===== config.mk =====
export PLATFORM = ihp-sg13g2
export DESIGN_NAME = light_timer
export DESIGN_NICKNAME = d
export VERILOG_FILES = /design/src/rtl/light_timer.sv
export SDC_FILE = /design/constraint.sdc
export NUM_CORES = 1
export LEC_CHECK = 0
export ABC_AREA = 1
export BUFFER_PORTS_ARGS = -buffer_cell sg13g2_buf_4
export CORE_AREA = 30 30 93 96
export CTS_CLUSTER_SIZE = 5
export DETAILED_ROUTE_END_ITERATION = 12
export DIE_AREA = 0 0 123 126
export PLACE_DENSITY_LB_ADDON = 0.05
export SYNTH_ARGS = -nofsm -noshare
export SYNTH_HDL_FRONTEND = slang
export SYNTH_SLANG_ARGS = --single-unit

===== constraint.sdc =====
create_clock -name clk -period 1.5 [get_ports clk]
set_input_delay 0.15 -clock clk [delete_from_list [all_inputs] [get_ports clk]]
set_output_delay 0.15 -clock clk [all_outputs]
set_load 0.1 [all_outputs]

===== src/rtl/light_timer.sv =====
// Clock-to-seconds prescaler plus per-light remaining-seconds down-counter for the traffic-light FSM.
// Strobes are combinational from registered state; a new duration loads at the wrap edge once the count is 0.
module light_timer #(
  parameter int LIGHT_STATE_WIDTH = 3,
  parameter int CLK_PER_SEC       = 4,
  parameter int GREEN_SEC         = 3,
  parameter int YELLOW_SEC        = 1,
  parameter int RED_SEC           = 2,
  parameter int CNT_WIDTH         = 8,
  parameter int SEC_WIDTH         = $clog2(CLK_PER_SEC)
) (
  input  logic                         clk,
  input  logic                         rst_n,
  input  logic                         en,
  input  logic [LIGHT_STATE_WIDTH-1:0] light_cnt_init,
  output logic                         second_cnt_pre_last,
  output logic                         light_cnt_last,
  output logic                         sec_tick,
  output logic [CNT_WIDTH-1:0]         light_cnt
);

  localparam int MAX_GY  = (GREEN_SEC > YELLOW_SEC) ? GREEN_SEC : YELLOW_SEC;
  localparam int MAX_SEC = (MAX_GY > RED_SEC) ? MAX_GY : RED_SEC;
  localparam longint CNT_MAX = (CNT_WIDTH >= 62) ? 64'h3fff_ffff_ffff_ffff
                                                  : ((64'd1 << CNT_WIDTH) - 64'd1);

  if (CLK_PER_SEC < 2) begin : g_err_clk
    $error("light_timer: CLK_PER_SEC must be at least 2");
  end
  if (GREEN_SEC < 1 || YELLOW_SEC < 1 || RED_SEC < 1) begin : g_err_sec
    $error("light_timer: every light duration must be at least 1 second");
  end
  if (longint'(MAX_SEC - 1) > CNT_MAX) begin : g_err_cnt
    $error("light_timer: CNT_WIDTH too small for the longest light duration");
  end
  if (LIGHT_STATE_WIDTH < 3) begin : g_err_sel
    $error("light_timer: LIGHT_STATE_WIDTH must cover green, yellow and red");
  end

  localparam logic [SEC_WIDTH-1:0] SEC_LAST = SEC_WIDTH'(CLK_PER_SEC - 1);
  localparam logic [SEC_WIDTH-1:0] SEC_PRE  = SEC_WIDTH'(CLK_PER_SEC - 2);

  localparam logic [LIGHT_STATE_WIDTH-1:0] SEL_GREEN  = LIGHT_STATE_WIDTH'(1);
  localparam logic [LIGHT_STATE_WIDTH-1:0] SEL_YELLOW = LIGHT_STATE_WIDTH'(2);
  localparam logic [LIGHT_STATE_WIDTH-1:0] SEL_RED    = LIGHT_STATE_WIDTH'(4);

  localparam logic [CNT_WIDTH-1:0] GREEN_LD  = CNT_WIDTH'(GREEN_SEC - 1);
  localparam logic [CNT_WIDTH-1:0] YELLOW_LD = CNT_WIDTH'(YELLOW_SEC - 1);
  localparam logic [CNT_WIDTH-1:0] RED_LD    = CNT_WIDTH'(RED_SEC - 1);

  logic [SEC_WIDTH-1:0] sec_cnt;
  logic [CNT_WIDTH-1:0] load_val;

  assign second_cnt_pre_last = en && (sec_cnt == SEC_PRE);
  assign sec_tick            = en && (sec_cnt == SEC_LAST);
  assign light_cnt_last      = (light_cnt == '0);

  // Idle and multi-hot selects both decode to 0, so the count simply stays parked at 0.
  always_comb begin
    load_val = '0;
    if (light_cnt_init == SEL_GREEN) begin
      load_val = GREEN_LD;
    end else if (light_cnt_init == SEL_YELLOW) begin
      load_val = YELLOW_LD;
    end else if (light_cnt_init == SEL_RED) begin
      load_val = RED_LD;
    end
  end

  always_ff @(posedge clk) begin
    if (!rst_n || !en) begin
      sec_cnt   <= '0;
      light_cnt <= '0;
    end else begin
      sec_cnt <= (sec_cnt == SEC_LAST) ? '0 : sec_cnt + SEC_WIDTH'(1);
      if (sec_tick) begin
        light_cnt <= light_cnt_last ? load_val : light_cnt - CNT_WIDTH'(1);
      end
    end
  end

endmodule


**Word level (Yosys, flattened, before mapping)**

Cells that the tools add are included.

- Eq/ne operators: 5
- $add $sub $neg: 2
- Mux-type cells: 4
- Reduce and logical (&&, ||, !) cells: 7

Operator list:

| cell | number |
|---|---|
| zero test 8 bit | 1 |
| 2-to-1 mux 8 bit | 1 |
| subtractor 8 x 1 -> 8 bit (second input constant) | 1 |
| equality test 2 bit (second input constant) | 2 |
| equality test 3 x 1 -> 1 bit (second input constant) | 1 |
| equality test 3 x 2 -> 1 bit (second input constant) | 1 |
| equality test 3 bit (second input constant) | 1 |
| adder 2 x 1 -> 2 bit (second input constant) | 1 |
| logical AND 1 bit | 2 |
| zero test 1 bit | 2 |
| 2-to-1 mux 1 bit | 2 |
| 2-to-1 mux 2 bit | 1 |
| OR reduction 2 bit | 1 |
| logical OR 1 bit | 1 |

- Output and inout port bits: 11
- Flip-flop bits (word level): 10
- Bits of input ports: 6
- Logic and storage cells: 20

**Longest topological paths before layout**

Gate-level depths: netlist of the first run.

- Word-level depth: 5
- Gate-level depth with buffers: 6

**Worst setup path after synthesis of the first run**

OpenSTA, ideal clock, no wires.

- Path kind: reg-to-reg
- Start: register light_cnt[0]
- End: register light_cnt[3]
- Path buffers: 0
- Library setup time: 0.121 ns
- Data arrival time: 1.648 ns
- Cell stages (with the launch flop): 7
- Clock period less this slack: 1.769 ns
- Setup slack: -0.269 ns
- Cells stage by stage: dfrbpq_1 nor2_1 nand2_1 nor2_1 nand2_1 nand2_1 nor2_1

- Longest elaborated chain between the ends: 2
- Elaborated cells between the ends (all ways): 3
- Those cells by class: 1 x add/sub; 1 x mux; 1 x reduce/logical

RTL lines:

| element | RTL line | source |
|---|---|---|
| from (decl) | 19 | `output logic [CNT_WIDTH-1:0] light_cnt` |
| from (signal assigned) | 77 | `light_cnt <= light_cnt_last ? load_val : light_cnt - CNT_WIDTH'(1);` |
| zero test 8 bit | 56 | `assign light_cnt_last = (light_cnt == '0);` |
| named net light_cnt_last | 17 | `output logic light_cnt_last,` |
| 2-to-1 mux 8 bit | 77 |  |

The timed path passes the listed nets, and every way through them passes these cells.
A chain may end at the register's enable or synchronous reset.

**Worst setup path after layout of the first run**

- Start: register sec_cnt[0]
- End: output sec_tick

- Longest elaborated chain between the ends: 2

RTL lines:

| element | RTL line | source |
|---|---|---|
| from (decl) | 51 | `logic [SEC_WIDTH-1:0] sec_cnt;` |
| from (signal assigned) | 75 | `sec_cnt <= (sec_cnt == SEC_LAST) ? '0 : sec_cnt + SEC_WIDTH'(1);` |
| equality test 2 bit | 55 | `assign sec_tick = en && (sec_cnt == SEC_LAST);` |
| logical AND 1 bit | 55 |  |
| to (decl) | 18 | `output logic sec_tick,` |

No other way between the ends.

==> results of run 1 <==
==> critical path: cells and delay by family (launching register included) <==
kind	cells	cell delay [ns]
simple gates	1	0.25
flops	1	0.23
buf+inv	2	0.32
==> layout by cell type (no fill, tap or decap) <==
| cell type | count |
|---|---|
| dfrbpq_1 | 10 |
| a21oi_1 | 7 |
| nand2_1 | 9 |
| nor2b_1 | 2 |
| inv_1 | 8 |
| buf_4 | 16 |
| nor2b_2 | 1 |
| o21ai_1 | 4 |
| buf_2 | 3 |
| nand3_1 | 2 |
| nand2b_2 | 1 |
| nor3_2 | 1 |
| nand2_2 | 1 |
| xor2_1 | 1 |
| nor2_1 | 13 |
| tiehi | 10 |
| nand2b_1 | 1 |
| nand4_1 | 1 |
| nor2_2 | 1 |
==> layout make-up <==
class / count / area, um2
repair buffers: 16 / 232
tie cells: 10 / 72.6
flip-flops and latches: 10 / 490
clock buffers: 3 / 27.2
fillers: 289 / 2750
multi-input cells: 45 / 396
inverters: 8 / 43.5
==> layer usage <==
metal | share of wire | wire, um | global-route usage
Metal2 | 0.52 | 980 | 0.0412
Metal3 | 0.48 | 915 | 0.0326
Metal4 | 0 | 0 | 0
Metal5 | 0 | 0 | 0
==> stage by stage <==
stage | setup WS [ns] | instance area (um2) | instances
2_1_floorplan | 0.0721 | 1000 | 73
3_3_place_gp | 0.496 | 1230 | 89
3_5_place_dp | 0.503 | 1230 | 89
4_1_cts | 0.357 | 1260 | 92
5_1_grt | 0.276 | 1260 | 92
6_report | 0.389 | 1260 | 92
==> flip-flops by register name, summed over array words and instances, names as in the netlist <==
signal     flops
light_cnt      8
sec_cnt        2
==> final timing paths <==
kind,startpoint,end,depth (start not counted)
worst max-delay path,sec_cnt[0]$_SDFF_PP0_,sec_tick,3
worst min-delay path,light_cnt_init[2],light_cnt[0]$_SDFFE_PP0P_,3
worst max register to register,sec_cnt[0]$_SDFF_PP0_,light_cnt[2]$_SDFFE_PP0P_,5
worst min register to register,sec_cnt[0]$_SDFF_PP0_,sec_cnt[0]$_SDFF_PP0_,1
==> synth_stat cells, drive strengths merged <==
master  number  share of area
inv          8          0.047
nor3         1          0.018
o21ai        4          0.039
nand2b       2          0.025
nand2       10          0.082
nand4        1          0.012
dfrbpq      10           0.53
a21oi        7          0.068
nor2b        3          0.033
tiehi        1         0.0078
nor2        14           0.11
nand3        2          0.019
xor2         1          0.016
==> power by group through the flow <==
stage / clock (W) / combinational [W] / sequential, W
floorplan: 0 / 0.0000117 / 0.000370
global placement: 0 / 0.0000246 / 0.000369
detailed placement: 0 / 0.0000246 / 0.000369
CTS: 0.000103 / 0.0000247 / 0.000362
global route: 0.000113 / 0.0000274 / 0.000362
finish: 0.0000951 / 0.0000245 / 0.000363
==> kinds of logic (layout without fill, tap and decap cells) <==
kind of cell	Yosys count	in the layout
simple gates	33	33
xor+xnor	1	1
flops	10	10
other cells	1	10
buf+inv	8	27
compound gates	11	11
==> metrics.txt, run 1 <==
number of port buffers 16; max-fanout violation count 0; crit-path max cell delay ~0.25 ns; mux share of post-synthesis cell area 0; Remaining DRCs 0; Final ANT Viol Nets 0; Initial Util 0.233; clock buffer depth 2; critical path peak fanout 5; period utilization 0.741; Hold WC Path Type in2reg; largest family of logic cells by synthesized area simple AND/OR/NAND/NOR gates; Slew @ Worst Pin between 0.2 and 0.25 ns; GRT Overall Usage 0.0182; ANT cells 0; Gate power share 0.051; clock sinks 10; hold slack final approximately 0.17 ns; final hold violation count 0; number of synthesized register bits 10; final slew viol count 0; Worst R2R Setup Slack just over 0.5 ns; root buf cell buf_2; vias per cell around 4.5; crit path time final around 1.1 ns; largest net degree at the start of global routing 6; DR vias about 420; 1st-iter DRT viols 13; DRT Pass-1 Iters 2; CP Capture Type output port; switch share 0.148; fin nets 100; path type of the worst setup path reg2out; area fraction in compound gates after synthesis 0.107; status completed; synth unique cells 16; simple logic cell fraction of the synthesized area 0.298; Slowest-stage cell, CP nand3_1; Tot Pwr about 0.00048 W; CTS tree built; Cell Area, Synth between 900 and 1000 um2; skew final about 0.0053 ns; WL/cell roughly 21 um; io pins 17; Pleak 174 nW; Post-Syn Area per Cell between 10 and 15 um2; share of layout cells above drive strength 1 0.261; final WL about 1.9 mm; CTS clock-pin slew for the worst setup and hold paths roughly 0.06 ns; Layout area overhead 35.2%; Slew headroom 0.903; DIE WIDTH ~120 um; num rows 17; initial antenna violation count 0; Flop pwr share 0.752; chip height roughly 130 um; H-tree depth 1; post-cts sizing count 0; XOR/XNOR share of the synthesized area 0.0156; core box area approximately 4000 um2; hold buffers post-CTS 0; NetSw between 0.00007 and 0.00008 W; RSZ-0062 raised after global routing false; Max Cap Viol 0; worst-path cell chain nand3_1, inv_1, buf_4; GPL Wtd Cong between 0.5 and 0.6; num tapcells 0; yosys warns 1; first-pass GRT wire length around 2.9 mm; number of global-route vias before repair between 400 and 500; CTS Buf Count 3; clock power share 0.197; Peak VDD IR 2.16 mV; final core utilization 0.314; Seq/Total Area, Yosys 0.525; PwrDens 383 nW/um2; final setup vio count 0; Fin Setup TNS 0 ns; WP data arrival around 0.96 ns; Int Pwr a little over 0.0004 W; CP required roughly 1.4 ns; GRT overflow 0; Post-DP HPWL about 1.7 mm; postcts setup bufs 0; latest clock arrival within the worst-skew pair 0.16 ns; die area about 15000 um2; CP startpoint kind flip-flop; fmax 0.900 GHz; Syn Inst Count 64
Note: power is estimated with default switching activity, not from simulation.
==> run 2: changes to the inputs <==
==> constraint.sdc (replaced) <==
create_clock -name clk -period 0.99 [get_ports clk]
set_input_delay 0.099 -clock clk [delete_from_list [all_inputs] [get_ports clk]]
set_output_delay 0.099 -clock clk [all_outputs]
set_load 0.1 [all_outputs]
==> metrics.txt, run 2 (synthesis results as in run 1) <==
WP buf/inv 1 (-1); share of layout cells above drive strength 1 0.432 (+0.171); crit-path max cell delay 0.21 ns (-0.04 ns); crit path time final about 0.86 ns; Slew @ Worst Pin 0.132 ns (-0.112 ns); critical path's top delay family simple AND/OR/NAND/NOR gates; CP Capture Type output port; most frequent cells in the layout buf_4, nor2_1, tiehi; GRT Overall Usage 0.0182 (unchanged); CTS Buf Count 3 (unchanged); Post-DP HPWL 1.66 mm (-0.63%); hold buffers post-CTS 0 (unchanged); Slew headroom 0.947 (+0.0447); skew final 0.00660 ns (+0.00129 ns); DIE WIDTH 123 um (unchanged); commonest non-fill, non-tap cell in the layout buf_4; CP most frequent cell nor2_2; num tapcells 0 (unchanged); CP startpoint kind flip-flop; Register-to-Register Path Depth 6 (+1); fin nets 102 (+2.0%); CTS clock-pin slew for the worst setup and hold paths 0.07 ns (about the same); RSZ-0062 raised after global routing false; Hold WC Path Type in2reg; DR vias 432 (+3.6%); Top Metal Used Metal3; number of port buffers 16 (unchanged); final WL 1.95 mm (+2.7%); Worst R2R Setup Slack 0.13 ns (-0.38 ns); latest clock arrival within the worst-skew pair 0.16 ns (about the same); Layout area overhead 44.0%; vias per cell 4.55 (+0.33%); Pleak 171 nW (-1.8%); num rows 17 (unchanged); largest net degree at the start of global routing 7 (+1); fmax 1.17 GHz; WP data arrival 0.76 ns (-0.20 ns); GRT overflow 0 (unchanged); critical path peak fanout 4 (-1); wl on Metal2 1.14 mm (+17%); DRT Pass-1 Iters 2 (unchanged); hold slack final 0.121 ns (-0.0513 ns); first-pass GRT wire length 2.99 mm (+4.0%); H-tree depth 1 (unchanged); Initial Util 0.233 (unchanged); Metal4 wire length 0 um (unchanged); post-cts sizing count 1 (+1); largest registers light_cnt x8, sec_cnt x2; core box area 4010 um2 (unchanged); 1st-iter DRT viols 10 (-3); hold path depth 3 (unchanged); chip height 126 um (unchanged); Worst Setup SP light_cnt[4]$_SDFFE_PP0P_; number of global-route vias before repair 468 (+2.0%); initial antenna violation count 0 (unchanged); worst-path cell chain nor2_2, nand3_1, nor2_2, buf_8; Slowest-stage cell, CP dfrbpq_2; ANT cells 0 (unchanged); CTS tree built; status completed; die area 15500 um2 (unchanged); Metal3 wire len 804 um (-12%); root buf cell buf_2; Peak VDD IR 7.31 mV (+240%); WL/cell 20.5 um (-0.55%); clock sinks 10 (unchanged); Crit. path cell count 4 (+1); max reg flops 8 (unchanged); PwrDens 559 nW/um2 (+46%); Remaining DRCs 0 (unchanged); Largest Register light_cnt; DP Area 1290 um2 (+4.3%); Max Cap Viol 0 (unchanged); R2R Path Start sec_cnt[1]$_SDFF_PP0_; path type of the worst setup path reg2out; period utilization 0.867; CP required 0.89 ns (-0.46 ns); max-fanout violation count 0 (unchanged); Final ANT Viol Nets 0 (unchanged); HP Start light_cnt_init[0]; GPL Wtd Cong 0.479 (-4.9%); postcts setup bufs 0 (unchanged); Finished Cell Area 1340 um2 (+6.5%); final hold violation count 0 (unchanged); final setup vio count 0 (unchanged); io pins 17 (unchanged); clock buffer depth 2 (unchanged); final slew viol count 0 (unchanged)
run 2: per-layer routing:
| metal | GRT usage | vias up |
|---|---|---|
| Metal2 | 0.0442 | 170 |
| Metal1 | - | 262 |
| Metal3 | 0.0304 | 0 |
| Metal4 | 0 | 0 |
| Metal5 | 0 | - |
run 2: report_power, final:
group / internal (W) / total, W / switching [W]
Sequential: 0.000548 / 0.000550 / 0.00000177
Combinational: 0.0000167 / 0.0000414 / 0.0000246
Clock: 0.0000716 / 0.000159 / 0.0000869
Total: 0.000637 / 0.000750 / 0.000113
run 2: tightest hold or removal path: cells and delay by family:
family | cells | cell delay, ns
buffers and inverters | 1 | 0.06
AO/OA/AOI/OAI | 1 | 0.07
AND/OR/NAND/NOR | 1 | 0.04
run 2: worst paths after layout:
kind	end
max	light_cnt_last
min	light_cnt[1]$_SDFFE_PP0P_
max reg2reg	light_cnt[3]$_SDFFE_PP0P_
min reg2reg	light_cnt[7]$_SDFFE_PP0P_
run 2: cell type report:
cell class              instances  area [um2]
clock buffers                   4        34.5
fillers                       282        2670
inverters                       8        47.2
multi-input cells              45         417
flip-flops and latches         10         504
tie cells                      10        72.6
repair buffers                 18         267
run 2: per-stage QoR:
step | TNS [ns] | util | power, W | setup WS, ns | std cells
after floorplan | -1.22 | - | 0.000581 | -0.225 | 73
after global placement | 0 | 0.321 | 0.000600 | 0.141 | 91
after detailed placement | 0 | 0.321 | 0.000600 | 0.135 | 91
after CTS | 0 | 0.332 | 0.000761 | 0.0180 | 95
after global routing | 0 | 0.335 | 0.000781 | 0.0234 | 95
final | 0 | 0.335 | 0.000750 | 0.132 | 95
==> run 3: changes to the inputs <==
--- a/config.mk
+++ b/config.mk
@@ -7,10 +7,10 @@
 export LEC_CHECK = 0
 export ABC_AREA = 1
 export BUFFER_PORTS_ARGS = -buffer_cell sg13g2_buf_4
-export CORE_AREA = 30 30 93 96
+export CORE_AREA = 24 24 87 90
 export CTS_CLUSTER_SIZE = 5
 export DETAILED_ROUTE_END_ITERATION = 12
-export DIE_AREA = 0 0 123 126
+export DIE_AREA = 0 0 111 114
 export PLACE_DENSITY_LB_ADDON = 0.05
 export SYNTH_ARGS = -nofsm -noshare
 export SYNTH_HDL_FRONTEND = slang
==> metrics.txt, run 3 (synthesis results as in run 1) <==
status completed; fmax 1.13 GHz (-3.3%); chip height 114 um (-9.5%); Max Cap Viol 0 (unchanged); CTS clock-pin slew for the worst setup and hold paths 0.06 ns (about the same); Slew @ Worst Pin 0.127 ns (-0.00557 ns); ANT cells 0 (unchanged); GRT Overall Usage 0.0233 (+0.00502); Remaining DRCs 0 (unchanged); WP data arrival 0.93 ns (+0.17 ns); Peak VDD IR 1.87 mV (-74%); RSZ-0062 raised after global routing false; largest net degree at the start of global routing 7 (unchanged); WP buf/inv 1 (unchanged); path type of the worst setup path reg2reg; core box area 3800 um2 (-5.2%); DIE WIDTH 111 um (-9.8%); CP required 1.03 ns (+0.14 ns); filler instances 275 (-2.5%); initial antenna violation count 0 (unchanged); post-place setup slack 0.0759 ns (-0.0589 ns); Slowest-stage cell, CP dfrbpq_1; Hold WC Path Type in2reg; Finished Cell Area 1340 um2 (-0.27%); root buf cell buf_2; H-tree depth 1 (unchanged); Metal4 wire length 0 um (unchanged); WL/cell 19.2 um (-6.1%); worst-path cell chain nand3_1, buf_2, nor2b_2, nand2b_2, xor2_1, nor2_1; Pleak 157 nW (-8.3%); final slew viol count 0 (unchanged); fin worst setup slack 0.103 ns (-0.0290 ns); CTS tree built; clock buffer depth 2 (unchanged); max-fanout violation count 0 (unchanged); period utilization 0.896 (+0.0293); PwrDens 561 nW/um2 (+0.39%); DP Area 1290 um2 (unchanged); wl on Metal2 981 um (-14%); CTS Buf Count 3 (unchanged); latest clock arrival within the worst-skew pair 0.16 ns (about the same); number of global-route vias before repair 512 (+9.4%); 1st-iter DRT viols 19 (+9); Layout area overhead 43.6%; Layout Cells excl Fill 96 (+1.1%); critical path's top delay family simple AND/OR/NAND/NOR gates; GRT overflow 0 (unchanged); crit-path max cell delay 0.22 ns (about the same); fin nets 103 (+0.98%); CP startpoint kind flip-flop; DR vias 451 (+4.4%); num tapcells 0 (unchanged); die area 12700 um2 (-18%); share of layout cells above drive strength 1 0.417 (-0.0149); Slew headroom 0.949 (+0.00222); final WL 1.85 mm (-5.1%); crit path time final 0.887 ns (+0.0290 ns); Largest Register light_cnt; critical path peak fanout 4 (unchanged); Final ANT Viol Nets 0 (unchanged); GPL Wtd Cong 0.506 (+5.7%); DRT Pass-1 Iters 4 (+2); Initial Util 0.245 (+0.0126); final setup vio count 0 (unchanged); final hold violation count 0 (unchanged); commonest non-fill, non-tap cell in the layout buf_4; number of port buffers 16 (unchanged); Metal3 wire len 865 um (+7.6%); most frequent cells in the layout buf_4, nor2_1, tiehi; num rows 16 (-1); largest registers light_cnt x8, sec_cnt x2; clock sinks 10 (unchanged); CP Capture Type flip-flop; io pins 17 (unchanged); final core utilization 0.352 (+0.0173); Placed Cells 91 (unchanged); Post-DP HPWL 1.55 mm (-6.6%); max reg flops 8 (unchanged); first-pass GRT wire length 3.02 mm (+0.94%); vias per cell 4.70 (+3.3%); skew final 0.00510 ns (-0.00150 ns)
-- run 3: final timing paths --
kind	to	from	depth (start not counted)	slack, ns
worst min register to register	light_cnt[7]$_SDFFE_PP0P_	light_cnt[6]$_SDFFE_PP0P_	2	0.33
worst max-delay path	light_cnt[3]$_SDFFE_PP0P_	sec_cnt[1]$_SDFF_PP0_	6	0.10
worst min-delay path	light_cnt[0]$_SDFFE_PP0P_	light_cnt_init[2]	3	0.12
worst max register to register	light_cnt[3]$_SDFFE_PP0P_	sec_cnt[1]$_SDFF_PP0_	6	0.10
-- run 3: repair_timing --
item,in CTS,in global routing
gates cloned,0,0
setup endpoints to repair,1,4
setup buffers,1,0
pin swaps,1,0
hold endpoints to repair,0,0
gates resized for setup,0,2
hold buffers,0,0
-- run 3: area by class of cell --
type                       count  area [um2]  area share
timing repair buffer          19         265       0.198
clock buffer                   4        34.5      0.0257
multi-input combinational     45         417       0.312
tie                           10        72.6      0.0542
sequential                    10         504       0.377
inverter                       8        45.4      0.0339
-- run 3: worst register-to-register path, stage delays in order, from the launching register on --
cell	delay, ns
dfrbpq_1	0.22
nand3_1	0.11
buf_2	0.12
nor2b_2	0.08
nand2b_2	0.07
xor2_1	0.10
nor2_1	0.06
-- run 3: layer usage --
metal   track usage  part of all wire  up-vias
Metal1            -                 -      264
Metal2       0.0559              0.53      187
Metal3       0.0392              0.47        0
Metal4            0                 0        0
Metal5            0                 0        -
-- run 3: power by group --
group	switching [W]	internal [W]
Combinational	0.0000241	0.0000166
Sequential	0.00000182	0.000548
Clock	0.0000884	0.0000716
Total	0.000114	0.000637
-- run 3: per-stage QoR --
step,hold slack (ns),power (W),TNS (ns)
floorplan,0.219,0.000581,-1.22
global placement,0.297,0.000600,0
detailed placement,0.295,0.000600,0
CTS,0.112,0.000764,0
global route,0.111,0.000789,0
finish,0.121,0.000751,0
